### src/rtl/data_mem_arbiter.sv
// rtl/data_mem_arbiter.sv - round-robin data-memory arbiter with post-reset init sweep
module data_mem_arbiter #(
  parameter int unsigned           DataWidth = 8,
  parameter int unsigned           AddrWidth = 8,
  parameter int unsigned           DataLen   = 256,
  parameter logic [DataWidth-1:0]  InitValue = '0
) (
  input  logic                 clk_i,
  input  logic                 nReset_i,
  input  logic                 req0_i,
  input  logic                 req1_i,
  input  logic                 we0_i,
  input  logic                 we1_i,
  input  logic [AddrWidth-1:0] addr0_i,
  input  logic [AddrWidth-1:0] addr1_i,
  input  logic [DataWidth-1:0] wdata0_i,
  input  logic [DataWidth-1:0] wdata1_i,
  output logic                 gnt0_o,
  output logic                 gnt1_o,
  output logic                 rvalid0_o,
  output logic                 rvalid1_o,
  output logic [DataWidth-1:0] rdata_o,
  output logic                 busy_o,
  output logic                 mem_en_o,
  output logic                 mem_we_o,
  output logic [AddrWidth-1:0] mem_addr_o,
  output logic [DataWidth-1:0] mem_wdata_o,
  input  logic [DataWidth-1:0] mem_rdata_i
);

  typedef enum logic {StInit, StRun} state_e;

  localparam logic [AddrWidth-1:0] LastAddr = AddrWidth'(DataLen - 1);

  state_e               state_q, state_d;
  logic [AddrWidth-1:0] init_addr_q, init_addr_d;
  logic                 rr_ptr_q, rr_ptr_d;
  logic                 rvalid0_q, rvalid0_d;
  logic                 rvalid1_q, rvalid1_d;
  logic                 run;
  logic                 sweeping;

  // Reset is sampled synchronously but still gates everything combinationally,
  // so nothing reaches the memory while nReset is held low.
  assign run      = nReset_i && (state_q == StRun);
  assign sweeping = nReset_i && (state_q == StInit);

  always_comb begin
    gnt0_o = 1'b0;
    gnt1_o = 1'b0;
    if (run) begin
      if (req0_i && (!req1_i || !rr_ptr_q)) begin
        gnt0_o = 1'b1;
      end else if (req1_i) begin
        gnt1_o = 1'b1;
      end
    end
  end

  always_comb begin
    mem_en_o    = 1'b0;
    mem_we_o    = 1'b0;
    mem_addr_o  = '0;
    mem_wdata_o = '0;
    if (sweeping) begin
      mem_en_o    = 1'b1;
      mem_we_o    = 1'b1;
      mem_addr_o  = init_addr_q;
      mem_wdata_o = InitValue;
    end else if (gnt0_o) begin
      mem_en_o    = 1'b1;
      mem_we_o    = we0_i;
      mem_addr_o  = addr0_i;
      mem_wdata_o = wdata0_i;
    end else if (gnt1_o) begin
      mem_en_o    = 1'b1;
      mem_we_o    = we1_i;
      mem_addr_o  = addr1_i;
      mem_wdata_o = wdata1_i;
    end
  end

  always_comb begin
    state_d     = state_q;
    init_addr_d = init_addr_q;
    rr_ptr_d    = rr_ptr_q;
    rvalid0_d   = gnt0_o && !we0_i;
    rvalid1_d   = gnt1_o && !we1_i;
    case (state_q)
      StInit: begin
        init_addr_d = init_addr_q + AddrWidth'(1);
        if (init_addr_q == LastAddr) begin
          state_d = StRun;
        end
      end
      StRun: begin
        // The requester just served loses priority on the next contention.
        if (gnt0_o) begin
          rr_ptr_d = 1'b1;
        end else if (gnt1_o) begin
          rr_ptr_d = 1'b0;
        end
      end
    endcase
  end

  always_ff @(posedge clk_i) begin
    if (!nReset_i) begin
      state_q     <= StInit;
      init_addr_q <= '0;
      rr_ptr_q    <= 1'b0;
      rvalid0_q   <= 1'b0;
      rvalid1_q   <= 1'b0;
    end else begin
      state_q     <= state_d;
      init_addr_q <= init_addr_d;
      rr_ptr_q    <= rr_ptr_d;
      rvalid0_q   <= rvalid0_d;
      rvalid1_q   <= rvalid1_d;
    end
  end

  assign rvalid0_o = rvalid0_q;
  assign rvalid1_o = rvalid1_q;
  assign rdata_o   = mem_rdata_i;
  assign busy_o    = !nReset_i || (state_q == StInit);

endmodule

### config.mk
export PLATFORM = ihp-sg13g2
export DESIGN_NAME = data_mem_arbiter
export DESIGN_NICKNAME = d
export VERILOG_FILES = /design/src/rtl/data_mem_arbiter.sv
export SDC_FILE = /design/constraint.sdc
export NUM_CORES = 1
export LEC_CHECK = 0
export ABC_AREA = 1
export BUFFER_PORTS_ARGS = -buffer_cell sg13g2_buf_2
export CAP_MARGIN = 0
export CORE_AREA = 17 17 92 95
export DETAILED_ROUTE_END_ITERATION = 7
export DIE_AREA = 0 0 109 112
export PLACE_DENSITY = 0.72
export SETUP_SLACK_MARGIN = 0.1
export SLEW_MARGIN = 30
export SYNTH_ARGS = -nofsm -noshare
export SYNTH_HDL_FRONTEND = slang
export SYNTH_SLANG_ARGS = --single-unit
### constraint.sdc
create_clock -name clk_i -period 0.85 [get_ports clk_i]
set_input_delay 0.17 -clock clk_i [delete_from_list [all_inputs] [get_ports clk_i]]
set_output_delay 0.17 -clock clk_i [all_outputs]
set_load 0.01 [all_outputs]
==> results of run 1 <==
## synth_stat cells, drive strengths merged
master,number,area [µm²]
nor2,11,90.7
o21ai,9,81.6
nand3b,1,12.7
dfrbpq,12,588
inv,18,103
nand2,45,367
nand3,10,90.7
nor2b,4,36.3
a21oi,5,50.8
buf,11,114
nor3,4,36.3
xor2,1,14.5
nand4,2,21.8
tiehi,1,7.26
nand2b,2,23.6
## through the flow
step / setup slack [ns] / utilization, %
after detailed placement: -0.138 / 43.3
after global routing: -0.320 / 47.5
final: -0.238 / 47.5
after global placement: -0.130 / 43.3
after CTS: -0.241 / 45.9
after floorplan: 0.0162 / -
## where the power goes
| group | internal, mW | switching, mW | total, mW |
|---|---|---|---|
| combinational | 0.0765 | 0.0630 | 0.140 |
| sequential | 0.774 | 0.00498 | 0.779 |
| clock | 0.143 | 0.122 | 0.265 |
| total | 0.994 | 0.190 | 1.18 |
## sequential cells by signal (all words and copies together) (netlist names)
name / flops
init_addr_q: 8
rr_ptr_q: 1
rvalid0_o: 1
rvalid1_o: 1
state_q: 1
## layer usage
metal   vias to the layer above  wire length, µm  GRT usage (%)
Metal2                      443             2480           12.6
Metal4                        0               51              0
Metal3                       14             1990           8.04
Metal5                        -                0              0
Metal1                      607                -              -
## final cells by class
type	instances	area (µm²)	share of cell area (%)
tie cells	12	87.1	3.26
inverters	18	105	3.93
repair buffers	92	927	34.7
clock buffers	4	50.8	1.90
flip-flops and latches	12	593	22.2
multi-input cells	94	911	34.1
## final timing paths
| path | endpoint | cells past startpoint | startpoint | slack (ns) |
|---|---|---|---|---|
| max | mem_addr_o[6] | 8 | state_q$_SDFF_PN0_ | -0.24 |
| min | rvalid1_o$_SDFF_PN0_ | 2 | we1_i | 0.12 |
| max reg2reg | init_addr_q[5]$_SDFFE_PN0N_ | 7 | state_q$_SDFF_PN0_ | 0 |
| min reg2reg | init_addr_q[6]$_SDFFE_PN0N_ | 2 | init_addr_q[6]$_SDFFE_PN0N_ | 0.31 |
## repair_timing
| item | in CTS | in global routing |
|---|---|---|
| endpoints found under the setup margin | 31 | 32 |
| setup buffers | 3 | 5 |
| gates resized for setup | 15 | 11 |
| pin swaps | 4 | 9 |
## cell families after synthesis
group	Yosys count	synth area share, %
AND/OR/NAND/NOR	79	41.4
buffers and inverters	29	13.3
AO/OA/AOI/OAI	14	8.08
flip-flops	12	35.9
XOR/XNOR	1	0.886
other	1	0.443
==> results.txt, run 1 <==
Headroom to the max-slew limit came out at 94.4%. Across the run, the number of max-cap violations was 0. Each instance of the synthesized netlist takes up on average 12.0 µm². The slowest stage of the critical path belongs to the cell sg13g2_dfrbpq_2.

By instance count, the cell type seen most on the critical path is sg13g2_nand2_2. Setup violations remaining at the end of the flow were counted as 20. The clock drives 12 sinks.

The first global-routing pass estimated 6780 µm of wire. Startpoint type of the worst setup path: a flop. The number of different library cells used by synthesis comes to 22.

The number of antenna violations at the first check in global routing was 0. On the critical path the largest part of the delay comes from simple AND/OR/NAND/NOR gates. The routed design could run at a clock period as short as 1.09 ns. The run gives -0.238 ns as the post-layout worst setup margin. Based on the critical path, the design can be clocked at up to 0.919 GHz. The number of levels in the clock H-tree was 1; the post-synthesis register bit count was 12.

The run gives 279 as the post-layout net count. The number of hold buffers added after CTS came out at 0. Walking the worst path, the cells encountered are nand2_2 > nor2b_2 > nand2_2 > inv_2 > buf_8 > nand2_1 > nand3_1 > buf_2.

The critical path data arrival time is 0.92 ns. After the flow finishes, the layout carries non-filler instances totaling 232. After detailed routing, the average wire length per cell comes to 19.5 µm.

The delay contributed by the slowest stage of the critical path is 0.19 ns, and the floorplan core area is 0.00562 mm². The routed design has 4530 µm of wire. The count of synthesis-stage warnings from yosys is 1, and the placed standard-cell area is 0.00243 mm². The first detailed-routing pass took 4 iterations. For this run, the total global-route usage over all layers was measured as 4.99%. In the layout the commonest cells are sg13g2_buf_2 (62), sg13g2_nand2_2 (27), sg13g2_buf_1 (22), sg13g2_nand2_1 (18), sg13g2_inv_1 (14). The number of global-route vias before repair was 1051. Routability-driven placement finished with a final weighted congestion of 0.597. The logs give 29.1% for the initial standard-cell utilization of the core and 343 for the count of filler cells inserted in the layout. The clock edge transition at the registers on the reported setup and hold paths was 0.05 ns. The class of the tightest hold or removal check is input pin to flop. Sequential cells were found to cover 35.9% of the synthesized design area. The routed layout has 1064 vias.

Together, buffers and inverters on the worst path number 3. The capturing element type of the critical path was an output port. Setup repair after global routing could not meet its margin everywhere. Clock skew on the completed layout was measured at 0.00259 ns. In this run the count of I/O pins placed on the die edge is 77.

Entering global routing, the biggest net connects 9 pins. Counting along the longest clock path gives a buffer depth of 2. The tools report the total number of placement rows as 20. Counting every instance in the synthesized netlist gives 136. The static leakage power was 203 nW.

Buffers placed on the I/O ports in this run total 60. The die outline height came out at 112 µm. For the number of pins exceeding their max-slew limit in the final report, the log shows 0.

In the routed layout, each cell is associated on average with a via count of 4.59. The synthesized netlist occupies a cell area of 0.00164 mm². The overall die area was 0.0122 mm². Accumulated negative setup slack: -4.42 ns. The logs give 0 for the final hold violation count and 0.125 ns for the worst hold slack. Across the placement rows, the number of tap cells is 0. At the worst endpoint, the required time is 0.68 ns. The final reports fail on setup timing.

The flow ran to the end, but the final reports show violations. The clock root buffer was sg13g2_buf_4. 0 antenna diodes ended up in the layout. Global routing finished with a remaining overflow of 0. Buffers inserted during clock tree synthesis total 3. The worst path uses 128% of the clock period. The DRC violation count after routing came out at 0.

The total chip power came out at 1.18 mW. For the pin with the worst max-slew slack, the measured transition is 0.141 ns. TritonCTS built the clock tree. In this run, the number of DRC markers left after iteration 0 of detailed routing was 38. The number of max-fanout violations in the final report came out at 0. The die is 109 µm wide. Cells with a size suffix above 1 make up 51.3% of the layout.

With fillers left out, the area of the finished cells amounts to 0.00267 mm². The HPWL after detailed placement was 3780 µm. The detail route stage leaves a number of antenna-violating nets equal to 0. Across the VDD grid, the largest voltage drop is 3070 µV. Clock latency on the worst-skew pair, taken at its later pin, is 0.17 ns. In this run the power density over the cells is 442 mW/mm². The number of placed instances, taps included was 220. The commonest non-fill, non-tap cell in the layout was sg13g2_buf_2. The class of the most critical setup path is flop to output port.

In this run the worst path has a maximum fanout of 6. The synthesis-to-finish area growth is 63.2%.
(Power assumes the default switching activity.)
==> run 2: changes to the inputs <==
- CTS_BUF_LIST: default -> sg13g2_buf_16
- CTS_CLUSTER_DIAMETER: default -> 200
==> run 2 against run 1 <==
Clock power rose to 2.6 times the previous value; non-clock buffer count fell by 4; via count fell by 2.7%; clock skew fell by 0.0014 ns; clock-buffer cell count fell by 1; critical path depth fell by 1; the flow still finishes with violations (setup timing); utilization rose by 1.0 points; wire length rose by 0.64%; sequential cell count did not move; highest routed layer unchanged; combinational power fell by 4%.
==> results.txt, run 2 (same netlist as run 1, synthesis figures left out) <==
The total power density per cell area is 589 mW/mm² (+33%), and the number of maximum-capacitance constraint violations is 0 (unchanged). The final design instance area without fill came out at 0.00273 mm² (+2.1%). The end-of-flow core utilization is 48.5% (+1.0 points).

The tools report the inserted tap cell count as 0 (unchanged). Share of cells above drive strength 1: 51.8% (+0.46 points). The worst setup path is of the flop to output port kind. The detail-routed net length per standard cell was 20.0 µm (+2.4%). The tools report the final count of negative-setup-slack endpoints as 20 (unchanged). In this run the critical register-to-register path is launched from rr_ptr_q$_SDFFE_PN0P_. The logs give 77 (unchanged) for the number of ports placed on the die boundary and 20 (unchanged) for the total number of placement rows. The die outline height was 112 µm (unchanged). The synthesis-to-finish area growth is 66.7%.

STA classifies the critical path endpoint as an output port. Total of buffers placed on input and output ports: 60 (unchanged). In the layout the commonest cells are sg13g2_buf_2 (62), sg13g2_nand2_2 (27), sg13g2_nand2_1 (18), sg13g2_buf_1 (17), sg13g2_inv_1 (15). The number of levels in the clock H-tree came out at 1 (unchanged). The number of buffers on the longest clock path was 2 (unchanged); the accumulated negative setup slack was -3.39 ns (+1.03 ns). The logs give -0.138 ns (unchanged) for the worst-case setup slack after placement and 0.12 ns (-0.05 ns) for the worst-skew pair later-pin latency. STA classifies the critical path startpoint as a flop. The via count came out at 1035 (-2.7%). The cell depth of the worst hold path came out at 2 (unchanged). The top achievable clock speed is 0.953 GHz (+3.8%), and the flip-flop count of the largest register, all copies and words added is 8 (unchanged). The length of the first detailed-routing pass in iterations came out at 3 (-1). The logs give 9 (unchanged) for the maximum number of pins on one net before global-route repair and 0 (unchanged) for the number of antenna violations at the first check in global routing. The logs give 0.68 ns (about the same) for the endpoint required time on the critical path and 905 µm² (-0.60%) for the area used by multi-input combinational logic. The run gives 0.00243 mm² (unchanged) as the placed standard-cell area. The tools report the post-layout net count as 275 (-1.4%). The post-detailed-route via-to-cell ratio was 4.54 (-1.0%).

Residual antenna-violating net count after detailed routing: 0 (unchanged). The total chip power was 1.61 mW (+36%); the share of the cycle needed by the critical path after routing was 123% (-4.6 points). The total area of sequential cells is 593 µm² (unchanged), and the length in cells of the worst reg-to-reg path is 7 (unchanged).

The number of diodes added for antenna fixing was 0 (unchanged); the die span in x was 109 µm (unchanged). Static leakage power: 203 nW (-0.13%). The run gives 5.04% (+0.043 points) as the global router's overall resource usage. The total grt overflow came out at 0 (unchanged). The final estimated routing congestion in global placement came out at 0.597 (unchanged). Commonest non-fill, non-tap cell in the layout: sg13g2_buf_2. The total routed wirelength came out at 4560 µm (+0.64%). The capture endpoint of the worst hold path was rvalid0_o$_SDFF_PN0_. The highest net fanout along the worst path came out at 5 (-1). The critical path data arrival time is 0.88 ns (-0.04 ns). The wire length of the first global-routing pass is 6780 µm (unchanged).

The floorplan core area is 0.00562 mm² (unchanged). For the minimum setup slack among reg-to-reg paths, the log shows 0 ns (unchanged). For the DRC violation count after routing, the log shows 0 (unchanged).

The run gives 1043 (-0.76%) as the number of global-route vias before repair. TritonCTS built the clock tree. The tools report the number of pins exceeding their max-slew limit in the final report as 0 (unchanged). The tightest min-delay check is of the input pin to flop type. The final hold violation count is 0 (unchanged), and the overall die area is 0.0122 mm² (unchanged).

In this run the critical register-to-register path is captured at rr_ptr_q$_SDFFE_PN0P_. The count of filler cells inserted in the layout is 336 (-2.0%). The HPWL after detailed placement is 3780 µm (unchanged), and the worst vdd rail ir drop is 2980 µV (-2.6%). Setup repair after global routing could not meet its margin everywhere. Origin of the worst min-delay path: we0_i. The checks that failed: setup timing.

The initial standard-cell utilization of the core was 29.1% (unchanged). The DRC marker count from the first detailed-route iteration came out at 68 (+79%). Ranked by flip-flop count, first place goes to init_addr_q.

The post-layout worst setup margin was -0.199 ns (+0.0394 ns). The clock edge transition at the registers on the reported setup and hold paths works out to 0.02 ns (-0.03 ns). Slew at the pin closest to its max-slew limit: 0.154 ns (+0.0129 ns). Number of hold buffers added after CTS: 0 (unchanged). The run finished, with violations left. The root buffer cell chosen for the clock tree is sg13g2_buf_16.

The logs give 93.9% (-0.51 points) for the relative slew slack and 12 (unchanged) for the number of sinks handled by clock tree synthesis. The clock skew was 0.00121 ns (-0.00138 ns); the number of max-fanout violations in the final report was 0 (unchanged). The clock period minus worst slack was 1.05 ns (-0.0394 ns). The tools report the number of buffers created by CTS as 3 (unchanged).
[run 2: changes by cell type in the layout (fill, tap and decap cells not counted), sizes merged]
| cell | previous run | this run |
|---|---|---|
| inv | 18 | 19 |
| buf | 96 | 91 |
[run 2: worst max path at each step]
stage | cells past startpoint | to | start | slack, ns
final | 7 | mem_wdata_o[4] | rr_ptr_q$_SDFFE_PN0P_ | -0.20
after global routing | 7 | mem_wdata_o[4] | rr_ptr_q$_SDFFE_PN0P_ | -0.29
after CTS | 7 | mem_wdata_o[1] | rr_ptr_q$_SDFFE_PN0P_ | -0.18
after detailed placement | 7 | mem_wdata_o[7] | nReset_i | -0.14
after global placement | 7 | mem_wdata_o[1] | nReset_i | -0.13
after floorplan | 5 | mem_wdata_o[0] | state_q$_SDFF_PN0_ | 0.02
[run 2: timing repair]
action / in CTS / in global routing
pin swaps: 4 / 8
gates resized for setup: 14 / 11
setup buffers: 2 / 2
setup endpoints to repair: 29 / 31
[run 2: worst max-delay path, stage by stage, from the launching register on]
cell	delay [ns]
sg13g2_dfrbpq_2	0.18
sg13g2_a21oi_2	0.07
sg13g2_inv_2	0.05
sg13g2_nor2_2	0.14
sg13g2_buf_8	0.13
sg13g2_nand2_2	0.05
sg13g2_o21ai_1	0.04
sg13g2_buf_2	0.10
[run 2: stage by stage]
| step | hold slack [ns] | instances |
|---|---|---|
| 2_1_floorplan | 0.226 | 147 |
| 3_3_place_gp | 0.292 | 220 |
| 3_5_place_dp | 0.296 | 220 |
| 4_1_cts | 0.164 | 226 |
| 5_1_grt | 0.168 | 228 |
| 6_report | 0.169 | 228 |
[run 2: layout make-up]
cell class	count	area share (%)
Inverter	18	3.85
Sequential cell	12	21.7
Timing Repair Buffer	88	32.9
Multi-Input combinational cell	94	33.2
Clock inverter	1	0.199
Tie cell	12	3.19
Clock buffer	3	4.98
[run 2: report_power, final]
part           internal (mW)  total, mW  switching [mW]
clock                  0.517      0.688           0.171
sequential             0.779      0.785         0.00564
combinational         0.0741      0.135          0.0610
[run 2: routing by layer]
layer   track usage [%]  up-vias  wire length (µm)
Metal5                0        -                 0
Metal4                0        0                 7
Metal3             8.09        6              2030
Metal2             12.8      430              2520
Metal1                -      599                 -
==> run 3: changes to the inputs <==
==> constraint.sdc (replaced) <==
create_clock -name clk_i -period 0.85 [get_ports clk_i]
set_input_delay 0.0425 -clock clk_i [delete_from_list [all_inputs] [get_ports clk_i]]
set_output_delay 0.0425 -clock clk_i [all_outputs]
set_load 0.02 [all_outputs]
==> run 3 against run 2 <==
Die area stayed put; sequential share of layout area down 1.1 points; largest power group unchanged; clock skew is 0.00087 ns lower; the flow still finishes with violations (setup timing); cell area is 5.5% higher; maximum frequency increased by 8.2%.
==> results.txt, run 3 (same netlist as run 1, synthesis figures left out) <==
The run gives 0.81 ns (+0.13 ns) as the endpoint required time on the critical path. The startpoint type of the worst setup path is a flop. The cell depth of the worst hold path came out at 2 (unchanged). The top achievable clock speed is 1.03 GHz (+8.2%). The run gives 1 (unchanged) as the number of levels in the clock H-tree.

Among the stages of the critical path, the cell type that occurs most often is sg13g2_nand2_2. The checks that failed: setup timing. The wire length of the first global-routing pass came out at 7220 µm (+6.5%). The DRC violation count after routing was 0 (unchanged). The logs give 3 (unchanged) for the number of buffers created by CTS and 4930 µm (+8.1%) for the total routed wirelength.

The logs give 0 (unchanged) for the residual antenna-violating net count after detailed routing and 236 (+3.5%) for the final cell count without fillers. Slew at the pin closest to its max-slew limit: 0.129 ns (-0.0245 ns). The gate family responsible for the most delay along the worst path is simple AND/OR/NAND/NOR gates. The number of ports placed on the die boundary was 77 (unchanged). The tools report the worst vdd rail ir drop as 3030 µV (+1.7%). The share of the cycle needed by the critical path after routing is 114% (-9.3 points), and the number of antenna violations at the first check in global routing is 0 (unchanged). The length of the first detailed-routing pass in iterations is 4 (+1).

The clock edge transition at the registers on the reported setup and hold paths works out to 0.02 ns (about the same). The tools report the number of maximum-capacitance constraint violations as 0 (unchanged). The maximum number of pins on one net before global-route repair is 9 (unchanged).

From synthesis to final layout, the design area changed by 75.9%. The detail-routed net length per standard cell came out at 20.9 µm (+4.5%). The number of placed instances, taps included was 211 (-4.1%). The class of the most critical setup path was flop to output port. In the layout the commonest cells are sg13g2_buf_2 (61), sg13g2_nand2_2 (26), sg13g2_buf_1 (22), sg13g2_nand2_1 (19), sg13g2_inv_1 (14). The run finished, with violations left. The die span in x works out to 109 µm (unchanged). The worst-skew pair later-pin latency is 0.12 ns (about the same), and the clock skew is 0.000346 ns (-0.000867 ns). The global router's overall resource usage came out at 5.53% (+0.50 points). The static leakage power is 195 nW (-3.9%), and the delay contributed by the slowest stage of the critical path is 0.18 ns (about the same). The number of hold buffers added after CTS is 0 (unchanged), and the total grt overflow is 0 (unchanged).

The post-detailed-route via-to-cell ratio is 4.69 (+3.4%), and the total of buffers placed on input and output ports is 60 (unchanged). The clock period minus worst slack is 0.969 ns (-0.0794 ns), and the total chip power is 1.62 mW (+0.52%). Origin of the worst min-delay path: we0_i.

The flip-flop count of the largest register, all copies and words added was 8 (unchanged); the minimum setup slack among reg-to-reg paths was -0.11 ns (-0.11 ns). The startpoint of the most critical register-to-register path is state_q$_SDFF_PN0_. The worst register-to-register path ends at rvalid1_o$_SDFF_PN0_. The share of cells above drive strength 1 came out at 51.7% (-0.059 points).

The length in cells of the worst reg-to-reg path was 8 (+1); the number of max-fanout violations in the final report was 0 (unchanged). The critical path data arrival time came out at 0.93 ns (+0.05 ns). For this design, the slowest cell found on the critical path is sg13g2_dfrbpq_2. The die outline height works out to 112 µm (unchanged). Total area of sequential cells: 595 µm² (+0.31%). The number of global-route vias before repair is 1055 (+1.2%). The logs give -0.119 ns (+0.0794 ns) for the post-layout worst setup margin and 2 (unchanged) for the number of buffers on the longest clock path. The run gives 900 µm² (-0.60%) as the area used by multi-input combinational logic. The DRC marker count from the first detailed-route iteration came out at 58 (-15%). Number of diodes added for antenna fixing: 0 (unchanged). Setup repair after global routing could not meet its margin everywhere. The worst hold slack is 0.0529 ns (-0.116 ns). TritonCTS built the clock tree. The highest net fanout along the worst path is 8 (+3). The tools report the overall die area as 0.0122 mm² (unchanged). The register containing the most flip-flops in the final layout is init_addr_q.

The count of buffer and inverter cells on the critical path is 3 (unchanged), and the final hold violation count is 0 (unchanged). Commonest non-fill, non-tap cell in the layout: sg13g2_buf_2. For the total number of placement rows, the log shows 20 (unchanged).

The tools report the count of filler cells inserted in the layout as 338 (+0.60%). The total power density per cell area is 561 mW/mm² (-4.7%). The number of pins exceeding their max-slew limit in the final report is 0 (unchanged), and the inserted tap cell count is 0 (unchanged). For the HPWL after detailed placement, the log shows 3800 µm (+0.35%). Final count of negative-setup-slack endpoints: 21 (+5.0%). Walking the worst path, the cells encountered are nand2_2 > nor2b_1 > nand2_2 > inv_4 > buf_16 > nand2_1 > nand3_1 > buf_2. The initial standard-cell utilization of the core is 29.1% (unchanged), and the post-layout net count is 283 (+2.9%).

The run gives 1108 (+7.1%) as the via count. The worst setup path is captured at an output port. The min-delay analysis places its worst path in the category input pin to flop.

The run gives 12 (unchanged) as the number of sinks handled by clock tree synthesis. The capture endpoint of the worst hold path is rvalid0_o$_SDFF_PN0_. For the final estimated routing congestion in global placement, the log shows 0.576 (-3.6%).

Floorplan core area: 0.00562 mm² (unchanged). For the relative slew slack, the log shows 94.8% (+0.98 points). In this run the clock root is driven by a sg13g2_buf_16.
-- run 3: cell count changes in the layout (fill, tap and decap cells not counted), moves of 2 or more --
cell / previous run / this run
sg13g2_buf_8: 9 / 11
sg13g2_buf_1: 17 / 22
sg13g2_inv_4: 0 / 2
sg13g2_inv_2: 4 / 2
-- run 3: final cells by class --
type | instances | area share, %
flip-flops and latches | 12 | 20.7
tie cells | 12 | 3.02
clock inverters | 1 | 0.189
multi-input cells | 94 | 31.2
clock buffers | 3 | 4.72
inverters | 18 | 4.35
repair buffers | 96 | 35.8
-- run 3: metal layers --
metal	global-route usage [%]	vias to the layer above	wire, µm
Metal5	0	-	0
Metal4	0.287	0	134
Metal3	8.99	19	2160
Metal2	13.6	474	2640
Metal1	-	615	-
-- run 3: worst max path at each step --
stage                        from                          end  slack [ns]  cells past startpoint
6_report       state_q$_SDFF_PN0_                mem_addr_o[0]       -0.12                      8
5_1_grt        state_q$_SDFF_PN0_                mem_addr_o[0]       -0.19                      8
3_5_place_dp   state_q$_SDFF_PN0_  init_addr_q[5]$_SDFFE_PN0N_      -0.005                      7
3_3_place_gp   state_q$_SDFF_PN0_  init_addr_q[5]$_SDFFE_PN0N_        0.03                      7
4_1_cts        state_q$_SDFF_PN0_               mem_wdata_o[7]       -0.07                      6
2_1_floorplan  state_q$_SDFF_PN0_               mem_wdata_o[0]        0.06                      5
-- run 3: repair_timing --
action                                  4_1_cts  5_1_grt
endpoints found under the setup margin       28       32
gates resized for setup                      26       27
setup buffers                                13        8
pin swaps                                     6        8
cloned                                        0        0
-- run 3: power by group --
part	internal, mW	total [mW]	switching (mW)
Combinational	0.0724	0.139	0.0663
Sequential	0.780	0.787	0.00696
Clock	0.517	0.690	0.173
-- run 3: worst register-to-register path, stage delays in order, from the launching register on --
cell,delay [ns]
sg13g2_dfrbpq_2,0.18
sg13g2_nand2_2,0.07
sg13g2_nor2b_1,0.10
sg13g2_nand2_2,0.12
sg13g2_buf_1,0.10
sg13g2_buf_1,0.07
sg13g2_buf_1,0.07
sg13g2_buf_1,0.08
sg13g2_nor2_2,0.05
-- run 3: per-stage QoR --
| step | util, % | worst slack [ns] | TNS, ns | cell area (µm²) |
|---|---|---|---|---|
| after floorplan | - | 0.0644 | 0 | 1740 |
| after global placement | 40.7 | 0.0278 | 0 | 2290 |
| after detailed placement | 40.7 | -0.00462 | -0.00806 | 2290 |
| after CTS | 47.5 | -0.0689 | -1.09 | 2670 |
| after global routing | 51.2 | -0.186 | -3.44 | 2880 |
| final | 51.2 | -0.119 | -2.12 | 2880 |
